[config.mk]
export PLATFORM = asap7
export DESIGN_NAME = axi_ram_wr_sched_flat
export DESIGN_NICKNAME = d
export VERILOG_FILES = /design/src/rtl/axi_ram_wr_sched_if.sv /design/src/rtl/axi_ram_wr_sched.sv /design/src/flat_wrapper.sv
export SDC_FILE = /design/constraint.sdc
export NUM_CORES = 1
export LEC_CHECK = 0
export CAP_MARGIN = 20
export CORE_UTILIZATION = 30
export CORNER = BC
export CTS_CLUSTER_DIAMETER = 20
export DETAILED_ROUTE_END_ITERATION = 8
export DONT_BUFFER_PORTS = 1
export SLEW_MARGIN = 20
export SYNTH_ARGS = -nofsm -noshare
export SYNTH_HDL_FRONTEND = slang
export SYNTH_SLANG_ARGS = --single-unit
[constraint.sdc]
# times in ps, capacitances in fF
create_clock -name clk -period 1310 [get_ports clk]
set_input_delay 131 -clock clk [delete_from_list [all_inputs] [get_ports clk]]
set_output_delay 131 -clock clk [all_outputs]
set_load 0.5 [all_outputs]
[src/rtl/axi_ram_wr_sched_if.sv]
// Purpose : AXI4 write-channel bundle (AW/W/B) between the write scheduler and the RAM slave.
// Latency : none, wires only.
// Backpressure: carried by awready/wready (slave to master) and bready (master to slave).
// Ports   : master drives aw*, w*, bready; slave drives awready, wready, bresp, bvalid.
interface axi_ram_wr_sched_if #(
    parameter int DATA_WIDTH = 32,
    parameter int ADDR_WIDTH = 16,
    parameter int STRB_WIDTH = DATA_WIDTH / 8
);
    logic [ADDR_WIDTH-1:0] awaddr;
    logic [7:0]            awlen;
    logic [2:0]            awsize;
    logic [1:0]            awburst;
    logic                  awvalid;
    logic                  awready;
    logic [DATA_WIDTH-1:0] wdata;
    logic [STRB_WIDTH-1:0] wstrb;
    logic                  wlast;
    logic                  wvalid;
    logic                  wready;
    logic [1:0]            bresp;
    logic                  bvalid;
    logic                  bready;

    modport master (
        output awaddr, awlen, awsize, awburst, awvalid,
        output wdata, wstrb, wlast, wvalid,
        output bready,
        input  awready, wready, bresp, bvalid
    );

    modport slave (
        input  awaddr, awlen, awsize, awburst, awvalid,
        input  wdata, wstrb, wlast, wvalid,
        input  bready,
        output awready, wready, bresp, bvalid
    );
endinterface

[src/rtl/axi_ram_wr_sched.sv]
// Purpose : splits a (byte address, word count) job into 4 KB-safe INCR write bursts to an AXI4 RAM.
// Latency : AW one cycle after start or previous B; W beats pass straight through; done one cycle after last B.
// Backpressure: one burst outstanding; producer stalls and wready stalls pass through combinationally.
// Ports   : clk/rst; i_start/i_cfg_addr/i_cfg_words job request; o_busy/o_done/o_err status;
//           i_s_data/i_s_valid/o_s_ready producer stream; m_axi AXI4 write master (AW/W/B).
module axi_ram_wr_sched #(
    parameter int DATA_WIDTH = 32,
    parameter int ADDR_WIDTH = 16,
    parameter int STRB_WIDTH = DATA_WIDTH / 8,
    parameter int BURST_MAX  = 16,
    parameter int CNT_WIDTH  = 16
) (
    input  logic                  clk,
    input  logic                  rst,
    input  logic                  i_start,
    input  logic [ADDR_WIDTH-1:0] i_cfg_addr,
    input  logic [CNT_WIDTH-1:0]  i_cfg_words,
    output logic                  o_busy,
    output logic                  o_done,
    output logic                  o_err,
    input  logic [DATA_WIDTH-1:0] i_s_data,
    input  logic                  i_s_valid,
    output logic                  o_s_ready,
    axi_ram_wr_sched_if.master    m_axi
);
    localparam int ALIGN = $clog2(STRB_WIDTH);
    localparam logic [ADDR_WIDTH-1:0] ALIGN_MASK = ~ADDR_WIDTH'(STRB_WIDTH - 1);

    typedef enum logic [1:0] {ST_IDLE, ST_ADDR, ST_DATA, ST_RESP} state_t;

    state_t                r_state;
    logic [ADDR_WIDTH-1:0] r_addr;
    logic [CNT_WIDTH-1:0]  r_remaining;
    logic [7:0]            r_len;       // current burst length minus one, held until RESP completes
    logic [7:0]            r_beat;
    logic                  r_awvalid;
    logic                  r_bready;
    logic                  r_busy;
    logic                  r_done;
    logic                  r_err;

    logic [ADDR_WIDTH-1:0] w_start_addr;
    logic [ADDR_WIDTH-1:0] w_next_addr;
    logic [CNT_WIDTH-1:0]  w_next_rem;
    logic [8:0]            w_beats;
    logic                  w_in_data;
    logic                  w_wlast;
    logic                  w_w_hs;

    // Burst length minus one: smallest of words left, BURST_MAX and words up to the next 4 KB line.
    // Because the wrap point of the address space is itself 4 KB aligned, this also stops wrap straddles.
    function automatic logic [7:0] f_len(input logic [11:0] a_lo, input logic [CNT_WIDTH-1:0] rem);
        logic [31:0] room;
        logic [31:0] n;
        room = (32'd4096 - {20'd0, a_lo}) >> ALIGN;
        n    = 32'(BURST_MAX);
        if (room < n)
            n = room;
        if (32'(rem) < n)
            n = 32'(rem);
        return 8'(n - 32'd1);
    endfunction

    assign w_start_addr = i_cfg_addr & ALIGN_MASK;
    assign w_beats      = {1'b0, r_len} + 9'd1;
    assign w_next_addr  = r_addr + (ADDR_WIDTH'(w_beats) << ALIGN);
    assign w_next_rem   = r_remaining - CNT_WIDTH'(w_beats);
    assign w_in_data    = (r_state == ST_DATA);
    assign w_wlast      = w_in_data && (r_beat == r_len);
    assign w_w_hs       = w_in_data && i_s_valid && m_axi.wready;

    assign o_busy        = r_busy;
    assign o_done        = r_done;
    assign o_err         = r_err;
    assign o_s_ready     = w_in_data && m_axi.wready;

    assign m_axi.awaddr  = r_addr;
    assign m_axi.awlen   = r_len;
    assign m_axi.awsize  = 3'(ALIGN);
    assign m_axi.awburst = 2'b01;
    assign m_axi.awvalid = r_awvalid;
    assign m_axi.wdata   = i_s_data;
    assign m_axi.wstrb   = '1;
    assign m_axi.wlast   = w_wlast;
    assign m_axi.wvalid  = w_in_data && i_s_valid;
    assign m_axi.bready  = r_bready;

    always_ff @(posedge clk) begin
        if (rst) begin
            r_state     <= ST_IDLE;
            r_addr      <= '0;
            r_remaining <= '0;
            r_len       <= '0;
            r_beat      <= '0;
            r_awvalid   <= 1'b0;
            r_bready    <= 1'b0;
            r_busy      <= 1'b0;
            r_done      <= 1'b0;
            r_err       <= 1'b0;
        end else begin
            r_done <= 1'b0;
            case (r_state)
                ST_IDLE: begin
                    if (i_start) begin
                        if (i_cfg_words != '0) begin
                            r_addr      <= w_start_addr;
                            r_remaining <= i_cfg_words;
                            r_len       <= f_len(w_start_addr[11:0], i_cfg_words);
                            r_err       <= 1'b0;
                            r_busy      <= 1'b1;
                            r_awvalid   <= 1'b1;
                            r_state     <= ST_ADDR;
                        end else begin
                            // empty job: acknowledge without touching the bus
                            r_done <= 1'b1;
                        end
                    end
                end
                ST_ADDR: begin
                    if (r_awvalid && m_axi.awready) begin
                        r_awvalid <= 1'b0;
                        r_beat    <= '0;
                        r_state   <= ST_DATA;
                    end
                end
                ST_DATA: begin
                    if (w_w_hs) begin
                        r_beat <= r_beat + 8'd1;
                        if (w_wlast) begin
                            r_bready <= 1'b1;
                            r_state  <= ST_RESP;
                        end
                    end
                end
                ST_RESP: begin
                    if (m_axi.bvalid) begin
                        r_bready    <= 1'b0;
                        r_err       <= r_err | (m_axi.bresp != 2'b00);
                        r_addr      <= w_next_addr;
                        r_remaining <= w_next_rem;
                        if (w_next_rem == '0) begin
                            r_busy  <= 1'b0;
                            r_done  <= 1'b1;
                            r_state <= ST_IDLE;
                        end else begin
                            r_len     <= f_len(w_next_addr[11:0], w_next_rem);
                            r_awvalid <= 1'b1;
                            r_state   <= ST_ADDR;
                        end
                    end
                end
                default: r_state <= ST_IDLE;
            endcase
        end
    end
endmodule

[src/flat_wrapper.sv]
// flat-port wrapper written by rule: the top's interface ports become plain ports
module axi_ram_wr_sched_flat 
#(
    parameter int DATA_WIDTH = 32,
    parameter int ADDR_WIDTH = 16,
    parameter int STRB_WIDTH = DATA_WIDTH / 8,
    parameter int BURST_MAX  = 16,
    parameter int CNT_WIDTH  = 16
)
  (clk, rst, i_start, i_cfg_addr, i_cfg_words, o_busy, o_done, o_err, i_s_data, i_s_valid, o_s_ready, m_axi_awaddr, m_axi_awlen, m_axi_awsize, m_axi_awburst, m_axi_awvalid, m_axi_wdata, m_axi_wstrb, m_axi_wlast, m_axi_wvalid, m_axi_bready, m_axi_awready, m_axi_wready, m_axi_bresp, m_axi_bvalid);
  axi_ram_wr_sched_if #(.DATA_WIDTH(DATA_WIDTH), .ADDR_WIDTH(ADDR_WIDTH), .STRB_WIDTH(STRB_WIDTH)) m_axi_i ();
  input  logic clk;
  input  logic rst;
  input  logic i_start;
  input  logic [ADDR_WIDTH-1:0] i_cfg_addr;
  input  logic [CNT_WIDTH-1:0] i_cfg_words;
  output logic o_busy;
  output logic o_done;
  output logic o_err;
  input  logic [DATA_WIDTH-1:0] i_s_data;
  input  logic i_s_valid;
  output logic o_s_ready;
  output wire logic [$bits(m_axi_i.awaddr)-1:0] m_axi_awaddr;
  output wire logic [$bits(m_axi_i.awlen)-1:0] m_axi_awlen;
  output wire logic [$bits(m_axi_i.awsize)-1:0] m_axi_awsize;
  output wire logic [$bits(m_axi_i.awburst)-1:0] m_axi_awburst;
  output wire logic [$bits(m_axi_i.awvalid)-1:0] m_axi_awvalid;
  output wire logic [$bits(m_axi_i.wdata)-1:0] m_axi_wdata;
  output wire logic [$bits(m_axi_i.wstrb)-1:0] m_axi_wstrb;
  output wire logic [$bits(m_axi_i.wlast)-1:0] m_axi_wlast;
  output wire logic [$bits(m_axi_i.wvalid)-1:0] m_axi_wvalid;
  output wire logic [$bits(m_axi_i.bready)-1:0] m_axi_bready;
  input wire logic [$bits(m_axi_i.awready)-1:0] m_axi_awready;
  input wire logic [$bits(m_axi_i.wready)-1:0] m_axi_wready;
  input wire logic [$bits(m_axi_i.bresp)-1:0] m_axi_bresp;
  input wire logic [$bits(m_axi_i.bvalid)-1:0] m_axi_bvalid;
  assign m_axi_awaddr = m_axi_i.awaddr;
  assign m_axi_awlen = m_axi_i.awlen;
  assign m_axi_awsize = m_axi_i.awsize;
  assign m_axi_awburst = m_axi_i.awburst;
  assign m_axi_awvalid = m_axi_i.awvalid;
  assign m_axi_wdata = m_axi_i.wdata;
  assign m_axi_wstrb = m_axi_i.wstrb;
  assign m_axi_wlast = m_axi_i.wlast;
  assign m_axi_wvalid = m_axi_i.wvalid;
  assign m_axi_bready = m_axi_i.bready;
  assign m_axi_i.awready = m_axi_awready;
  assign m_axi_i.wready = m_axi_wready;
  assign m_axi_i.bresp = m_axi_bresp;
  assign m_axi_i.bvalid = m_axi_bvalid;
  axi_ram_wr_sched #(.DATA_WIDTH(DATA_WIDTH), .ADDR_WIDTH(ADDR_WIDTH), .STRB_WIDTH(STRB_WIDTH), .BURST_MAX(BURST_MAX), .CNT_WIDTH(CNT_WIDTH)) u_core (.clk(clk), .rst(rst), .i_start(i_start), .i_cfg_addr(i_cfg_addr), .i_cfg_words(i_cfg_words), .o_busy(o_busy), .o_done(o_done), .o_err(o_err), .i_s_data(i_s_data), .i_s_valid(i_s_valid), .o_s_ready(o_s_ready), .m_axi(m_axi_i));
endmodule
==> After elaboration in Yosys (flattened, before gate mapping) <==
Cells that the tools add are included.
{ "classes": {"n_mux": 66, "bitwise": 1, "eq_ne": 12, "n_addsub": 8, "reduce_logical": 20, "order_cmp": 4} }
{ "op_table": {"columns": ["operator", "count"], "rows": [
  ["32-bit two-way mux", 8],
  ["8-bit two-way mux", 16],
  ["16-bit two-way mux", 6],
  ["16-bit by 32-bit < comparator with 1-bit output", 2],
  ["16-bit case mux with 2 select lines", 2],
  ["30-bit by 5-bit < comparator with 1-bit output (second input constant)", 2],
  ["30-bit two-way mux", 2],
  ["8-bit case mux with 2 select lines", 2],
  ["13-bit by 12-bit subtractor with 14-bit output (first input constant)", 2],
  ["1-bit two-way mux", 18],
  ["16-bit by 11-bit adder with 16-bit output", 1],
  ["16-bit logical NOT", 1],
  ["16-bit nonzero test", 1],
  ["16-bit by 9-bit subtractor with 16-bit output", 1],
  ["8-bit by 1-bit subtractor with 8-bit output (second input constant)", 2],
  ["2-bit two-way mux", 6],
  ["6-bit AND reduction", 2],
  ["2-bit inequality test (second input constant)", 5],
  ["5-bit AND reduction", 2],
  ["8-bit by 1-bit adder with 9-bit output (second input constant)", 1],
  ["8-bit by 1-bit adder with 8-bit output (second input constant)", 1],
  ["8-bit equality test", 1],
  ["1-bit case mux with 2 select lines", 4],
  ["2-bit case mux with 4 select lines", 1],
  ["other kinds (11)", 22]
]} }
{ "word_totals": {"register_bits": 55, "in_bits": 73, "elab_cells": 121, "output_inout_bits": 73} }

==> Longest topological paths before layout <==
Gate-level depths: netlist (run 1).
{ "logic_depth": {"word_depth": 19, "ltp_mapped": 18, "mapped_depth_nobuf": 17} }

==> Worst setup path before layout (run 1) <==
No wires, ideal clock.
{ "synth_timing": {"kind": "flip-flop to flip-flop", "from": "register u_core.r_len[0] (netlist: u_core.m_axi.awlen[0])", "to": "register u_core.r_len[7] (netlist: u_core.m_axi.awlen[7])", "synth_period_minus_slack_ps": 468.9, "setup_slack_ps": 841.1, "setup_time_ps": 14.0, "t_arrival_ps": 454.9, "n_path_buf": 2, "required_ps": 1296.0, "path_stages_with_launch": 18, "path_cell_list": "DFFHQNx1 -> BUFx3 -> BUFx3 -> XOR2x2 -> FAx1 -> INVx1 -> FAx1 -> MAJx2 -> AO32x1 -> OR3x2 -> AO221x1 -> OR4x1 -> AO21x2 -> OR3x1 -> AO32x1 -> OA21x2 -> OR5x1 -> OAI21x1"} }
{ "synth_via": {"elab_chain_len": 19, "word_cells_on_any_way": 23, "classes_between": "add/sub (5); order compare (2); eq/ne (1); mux (13); reduce/logical (2)"} }
{ "synth_rtl": {"columns": ["element", "line_no", "rtl"], "rows": [
  ["start, declared", "axi_ram_wr_sched.sv:34", "logic [7:0] r_len;"],
  ["start signal, assigned", "axi_ram_wr_sched.sv:108", "r_len <= f_len(w_start_addr[11:0], i_cfg_words);"],
  ["start signal, assigned", "axi_ram_wr_sched.sv:146", "r_len <= f_len(w_next_addr[11:0], w_next_rem);"],
  ["8-bit by 1-bit adder with 9-bit output (*)", "axi_ram_wr_sched.sv:65", "assign w_beats = {1'b0, r_len} + 9'd1;"],
  ["16-bit by 11-bit adder with 16-bit output", "axi_ram_wr_sched.sv:66", "assign w_next_addr = r_addr + (ADDR_WIDTH'(w_beats) << ALIGN);"],
  ["13-bit by 12-bit subtractor with 14-bit output", "axi_ram_wr_sched.sv:55", "room = (32'd4096 - {20'd0, a_lo}) >> ALIGN;"],
  ["30-bit by 5-bit < comparator with 1-bit output", "axi_ram_wr_sched.sv:57", "if (room < n)"],
  ["30-bit two-way mux", "axi_ram_wr_sched.sv:57", null],
  ["32-bit two-way mux", "axi_ram_wr_sched.sv:141", "if (w_next_rem == '0) begin"],
  ["32-bit two-way mux", "axi_ram_wr_sched.sv:136", "if (m_axi.bvalid) begin"],
  ["32-bit two-way mux", "axi_ram_wr_sched.sv:102", "case (r_state)"],
  ["[... 3 more ...]", null, null],
  ["8-bit two-way mux", "axi_ram_wr_sched.sv:141", null],
  ["8-bit two-way mux", "axi_ram_wr_sched.sv:136", null],
  ["8-bit two-way mux", "axi_ram_wr_sched.sv:102", null],
  ["8-bit two-way mux", "axi_ram_wr_sched.sv:89", "if (rst) begin"],
  ["8-bit by 1-bit subtractor with 8-bit output", "axi_ram_wr_sched.sv:61", "return 8'(n - 32'd1);"],
  ["8-bit two-way mux", "axi_ram_wr_sched.sv:141", null],
  ["8-bit two-way mux", "axi_ram_wr_sched.sv:136", null],
  ["8-bit case mux with 2 select lines", "axi_ram_wr_sched.sv:102", null]
]} }
Every way passes the cells marked *; elsewhere a longest branch is shown, timed or not. The select of a mux whose other input is x is not followed.
A chain may end at the register's enable or synchronous reset.

==> Worst setup path after layout (run 1) <==
Same ends and word-level chain as after synthesis.

==> qor.yml, run 1 <==
cts:
  cts-hold-fix-buffers: 0
  cts_tree: "built"
  cts_root_buf: "BUFx4"
  clk_latency_ps: 47
  ctsResizeCount: 0
  clockBufferDepth: 2
  cts_made_buffers: 5
  htree_levels: 2
  cts_sinks: 50
  post-cts-setup-buffer-count: 0
  clk_pin_slew_worst_paths_ps: 23
yosys:
  synthFlopType: "DFFHQNx1"
  synthArstFlopShare_pct: 0
  synth_xor_area_share_pct: 9.65
  synth-seq-area-share_pct: 18.6
  yosys-top-cells-area: "DFFHQNx1 (19%), XNOR2x2 (7.6%), BUFx2 (7.0%)"
  yosys_warnings: 1
  synth_top_area_share_pct: 18.6
  synth-compound-area-share_pct: 32.1
  synth.most_common_cell: "BUFx2"
  synth-simple-area-share_pct: 25.5
  syn-instance-count: 669
  synth_cell_types: 47
  yosys.area.top_type: "DFFHQNx1"
  ys_seq_elements: 50
  synth_adder_area_share_pct: 2.05
  ys_top_cells_by_count: "BUFx2 (75), INVx1 (60), DFFHQNx1 (50)"
  synth_comb_area_leader: "compound AO/OA/AOI/OAI gates"
  syn-cell-area_sq_um: 78.3
  syn-mean-instance-area_sq_um: 0.117
detailed_routing:
  drt_iter0_drc: 152
  wirelength_um: 1830
  wl_m3_um: 821
  drt_first_pass_iters: 4
  ant_nets: 0
  m4_length_um: 214
  drc: 0
  wl_m2_um: 727
  vias: 5724
  via_per_inst: 7.99
  top_layer: "M6"
  post_drt_wl_per_cell_um: 2.55
floorplanning:
  num_rows: 59
  start_util_pct: 30.5
  dieHeight_um: 18.2
  die_x_um: 18.2
  ios: 146
  core_sq_um: 256
  dieArea_sq_um: 330
global_routing:
  overflow: 0
  grt_max_degree: 56
  grt_use_total_pct: 6.57
  grt_pass1_vias: 4988
  grt_pass1_wl_um: 2730
critical_path:
  cp-start-kind: "flop"
  arrival_ps: 559
  worst-path-max-fanout: 15
  critPathCaptureType: "flop"
  required_ps: 1346
  setup.worst_path.class: "flop to flop"
timing:
  slew_viol_final: 0
  finalCritPeriodShare_pct: 40.0
  setup_tns_ps: 0
  max_freq_mhz: 1910
  hold_viol: 0
  slew_headroom_pct: 30.1
  rsz0062_at_grt: "no"
  setup_viol: 0
  clock_skew_ps: 4.65
  tightest_slew_ps: 224
  min_period_ps: 524
placement:
  hpwl_um: 1360
  io_buffers: 0
  place_congestion: 0.577
hold_path:
  min_path_type: "flop to flop"
final_layout:
  drive_gt1_share_pct: 32.3
  synthToLayoutAreaGrowth_pct: -2.51
  nNetsFinal: 675
  postLayoutCoreUtil_pct: 29.8
  n_antenna_cell: 0
job:
  maxCapViolCount: 0
power_and_ir_drop:
  p_leak_nw: 47.1
  vdd_drop_max_mv: 2.03
  power.density_nw_per_um2: 8650
run_status:
  outcome: "finished, final reports clean"
==> where the power goes <==
part / switching (mW) / internal, mW
clock network: 0.0202 / 0.0195
logic: 0.241 / 0.242
registers: 0.0427 / 0.0948
total: 0.304 / 0.356
==> sequential cells by signal, indices dropped and copies added (netlist names) <==
name and flops:
u_core.o_busy 1, u_core.r_remaining 16, u_core.o_done 1, u_core.m_axi.bready 1, u_core.o_err 1, u_core.m_axi.awaddr 14, u_core.m_axi.awlen 5, u_core.m_axi.awvalid 1
u_core.r_state 2, u_core.r_beat 8
==> through the flow <==
| step | hold slack (ps) | setup slack, ps | area [sq um] | instances | power (mW) |
|---|---|---|---|---|---|
| after floorplan | 37.9 | 841 | 78.7 | 678 | 0.589 |
| after global placement | 39.2 | 791 | 75.3 | 709 | 0.620 |
| after detailed placement | 39.0 | 790 | 75.3 | 709 | 0.620 |
| after CTS | 39.5 | 787 | 76.3 | 716 | 0.660 |
| after global routing | 41.7 | 764 | 76.3 | 716 | 0.685 |
| final | 39.4 | 786 | 76.3 | 716 | 0.660 |
==> final timing paths <==
kind,end,depth (start not counted),start,slack [ps]
worst min register to register,u_core.o_err$_SDFFE_PP0P_,1,u_core.o_err$_SDFFE_PP0P_,39
worst max-delay path,u_core.m_axi.awlen[7]$_SDFFE_PP0P_,14,u_core.m_axi.awlen[0]$_SDFFE_PP0P_,786
worst max register to register,u_core.m_axi.awlen[7]$_SDFFE_PP0P_,14,u_core.m_axi.awlen[0]$_SDFFE_PP0P_,786
worst min-delay path,u_core.o_err$_SDFFE_PP0P_,1,u_core.o_err$_SDFFE_PP0P_,39
==> critical path: stages, from the launching register on <==
cell,delay [ps]
DFFHQNx1,82
XOR2x2,48
FAx1,32
INVx1,17
FAx1,75
AND3x1,23
AO32x1,24
AO221x1,24
OR4x1,37
AO21x2,30
OR3x1,24
AO32x1,26
OA21x2,24
OR5x1,34
OAI21x1,10
==> placed cells by master, fill, tap and decap left out, types with 7 or more instances in the layout <==
master / synthesis / routed
XNOR2x2: 37 / 37
OA21x2: 24 / 24
AND5x1: 7 / 7
OR3x1: 24 / 24
AO211x2: 9 / 9
AND4x1: 9 / 9
AO22x1: 8 / 8
NOR2x1: 25 / 25
AOI211x1: 21 / 21
AO221x1: 7 / 7
INVx1: 60 / 60
AND2x2: 40 / 40
OR2x2: 16 / 16
OR4x1: 7 / 7
DFFHQNx1: 50 / 50
AO21x1: 47 / 47
AOI21x1: 12 / 12
AND3x1: 29 / 29
OAI21x1: 17 / 17
XOR2x2: 9 / 9
OA211x2: 31 / 31
NAND2x1: 38 / 38
AO32x1: 8 / 8
==> cells by family after synthesis <==
kind of cell	count (synthesis)
compound gates	200
xor+xnor	47
fa+ha+maj	10
buf+inv	147
flops	50
other cells	2
simple gates	213
==> per-layer routing <==
metal	GRT usage [%]	vias to the layer above
M3	12.3	330
M7	0	-
M5	1.30	18
M2	15.3	3129
M4	3.13	97
M1	-	2150
M6	0.153	0
==> area by class of cell <==
type	instances	area (sq um)
Tap cell	118	3.44
Inverter	60	2.62
Clock buffer	7	0.977
Sequential cell	50	14.6
Multi-Input combinational cell	470	54.2
Fill cell	1179	180
Tie cell	11	0.481
(Power assumes the default switching activity.)
==> inputs of run 2 (changes only) <==
==> constraint.sdc (replaced) <==
# times in ps, capacitances in fF
create_clock -name clk -period 520 [get_ports clk]
set_input_delay 52 -clock clk [delete_from_list [all_inputs] [get_ports clk]]
set_output_delay 52 -clock clk [all_outputs]
set_load 0.5 [all_outputs]
==> qor.yml, run 2 (synthesized netlist as in run 1, its figures left out) <==
global_routing:
  grt_pass1_wl_um: 2790  # was 2730 um
  grt_use_total_pct: 6.78  # was 6.57%
  grt_pass1_vias: 5102  # was 4988
  grt_max_degree: 55  # was 56
  overflow: 0  # unchanged
placement:
  io_buffers: 0  # unchanged
  place_congestion: 0.573  # was 0.577
  hpwl_um: 1380  # was 1360 um
  pre_cts_ws_ps: 45.0  # was 790 ps
final_layout:
  n_antenna_cell: 0  # unchanged
  fill_cells: 1187  # was 1179
  regMostFlops: "u_core.r_remaining"  # unchanged
  layout_common_cells: "INVx1 (60), DFFHQNx1 (50), AO21x1 (47)"  # unchanged
  nNetsFinal: 688  # was 675
  regArea_sq_um: 14.6  # unchanged
  multi_input_area_sq_um: 54.2  # unchanged
  drive_gt1_share_pct: 33.8  # was 32.3%
  largest_register_ff_count: 16  # unchanged
  synthToLayoutAreaGrowth_pct: -1.23  # was -2.51%
  final_common_cell: "INVx1"  # unchanged
cts:
  cts_made_buffers: 5  # unchanged
  ctsResizeCount: 0  # unchanged
  htree_levels: 2  # unchanged
  cts-hold-fix-buffers: 5  # was 0
  post-cts-setup-buffer-count: 0  # unchanged
  cts_sinks: 50  # unchanged
  cts_root_buf: "BUFx4"  # unchanged
  clk_latency_ps: 49  # was 47 ps
  cts_tree: "built"  # unchanged
  clockBufferDepth: 2  # unchanged
  clk_pin_slew_worst_paths_ps: 27  # was 23 ps
critical_path:
  r2r_cells: 15  # was 14
  worst-path-max-fanout: 11  # was 15
  cp-start-kind: "flop"  # unchanged
  required_ps: 559  # was 1346 ps
  setup.worst_path.class: "flop to flop"  # unchanged
  critPathCaptureType: "flop"  # unchanged
  arrival_ps: 521  # was 559 ps
floorplanning:
  ios: 146  # unchanged
  start_util_pct: 30.5  # unchanged
  die_x_um: 18.2  # unchanged
  dieArea_sq_um: 330  # unchanged
  dieHeight_um: 18.2  # unchanged
  core_sq_um: 256  # unchanged
  num_rows: 59  # unchanged
detailed_routing:
  vias: 5749  # was 5724
  ant_nets: 0  # unchanged
  wl_m2_um: 742  # was 727 um
  wl_m3_um: 830  # was 821 um
  post_drt_wl_per_cell_um: 2.57  # was 2.55 um
  m4_length_um: 222  # was 214 um
  wirelength_um: 1870  # was 1830 um
  via_per_inst: 7.88  # was 7.99
  drt_first_pass_iters: 4  # unchanged
  drt_iter0_drc: 113  # was 152
  drc: 0  # unchanged
timing:
  rsz0062_at_grt: "no"  # unchanged
  finalCritPeriodShare_pct: 92.7  # was 40.0%
  setup_tns_ps: 0  # unchanged
  setup_viol: 0  # unchanged
  min_period_ps: 482  # was 524 ps
  slew_headroom_pct: 33.8  # was 30.1%
  clock_skew_ps: 3.95  # was 4.65 ps
  hold_viol: 0  # unchanged
  tightest_slew_ps: 212  # was 224 ps
  max_freq_mhz: 2070  # was 1910 MHz
  slew_viol_final: 0  # unchanged
  fin_ws_ps: 37.8  # was 786 ps
run_status:
  outcome: "finished, final reports clean"  # unchanged
job:
  maxCapViolCount: 0  # unchanged
hold_path:
  whs_path_depth: 2  # was 1
  min_path_type: "input port to flop"  # was flop to flop
power_and_ir_drop:
  p_leak_nw: 48.2  # was 47.1 nW
  vdd_drop_max_mv: 4.84  # was 2.03 mV
  power.density_nw_per_um2: 21500  # was 8650 nW/um^2
run 2: layout make-up:
cell class,instances,area share (%)
Tie cell,11,0.622
Timing Repair Buffer,13,1.45
Sequential cell,50,18.9
Clock buffer,5,0.660
Multi-Input combinational cell,470,70.1
Tap cell,118,4.45
Clock inverter,3,0.453
Inverter,60,3.39
run 2: power by group:
part	internal (mW)	switching (mW)
Sequential	0.239	0.0930
Clock	0.0293	0.0614
Combinational	0.615	0.627
Total	0.883	0.781
run 2: worst paths after layout:
check / startpoint / endpoint / slack (ps)
worst max-delay path: u_core.m_axi.awlen[0]$_SDFFE_PP0P_ / u_core.m_axi.awlen[7]$_SDFFE_PP0P_ / 38
worst min-delay path: rst / u_core.r_beat[5]$_SDFFE_PP0P_ / 5
worst max register to register: u_core.m_axi.awlen[0]$_SDFFE_PP0P_ / u_core.m_axi.awlen[7]$_SDFFE_PP0P_ / 38
worst min register to register: u_core.o_err$_SDFFE_PP0P_ / u_core.o_err$_SDFFE_PP0P_ / 40
run 2: per-layer routing:
| metal | vias up | track usage, % | share of wire, % |
|---|---|---|---|
| M7 | - | 0 | 0 |
| M4 | 95 | 2.80 | 12 |
| M1 | 2177 | - | - |
| M2 | 3111 | 16.2 | 40 |
| M3 | 348 | 12.4 | 44 |
| M6 | 0 | 0.153 | 0.053 |
| M5 | 18 | 1.86 | 4.1 |
run 2: critical path, stage by stage, from the launching register on:
cell,delay (ps)
DFFHQNx1,55
BUFx6f,24
AND2x2,19
FAx1,24
INVx1,17
FAx1,75
AND3x1,23
AO32x1,24
AO221x1,23
OR4x1,37
AO21x2,30
OR3x1,24
AO32x1,27
OA21x2,24
OR5x1,34
OAI21x1,10
run 2: through the flow:
step	std cells	hold WS [ps]	instance area [sq um]	util [%]	total power [mW]
finish	730	4.98	77.3	30.2	1.66
CTS	730	5.28	77.3	30.2	1.66
global route	730	2.52	77.3	30.2	1.73
floorplan	678	37.9	78.7	-	1.48
detailed placement	717	38.9	76.1	29.7	1.57
global placement	717	39.0	76.1	29.7	1.57
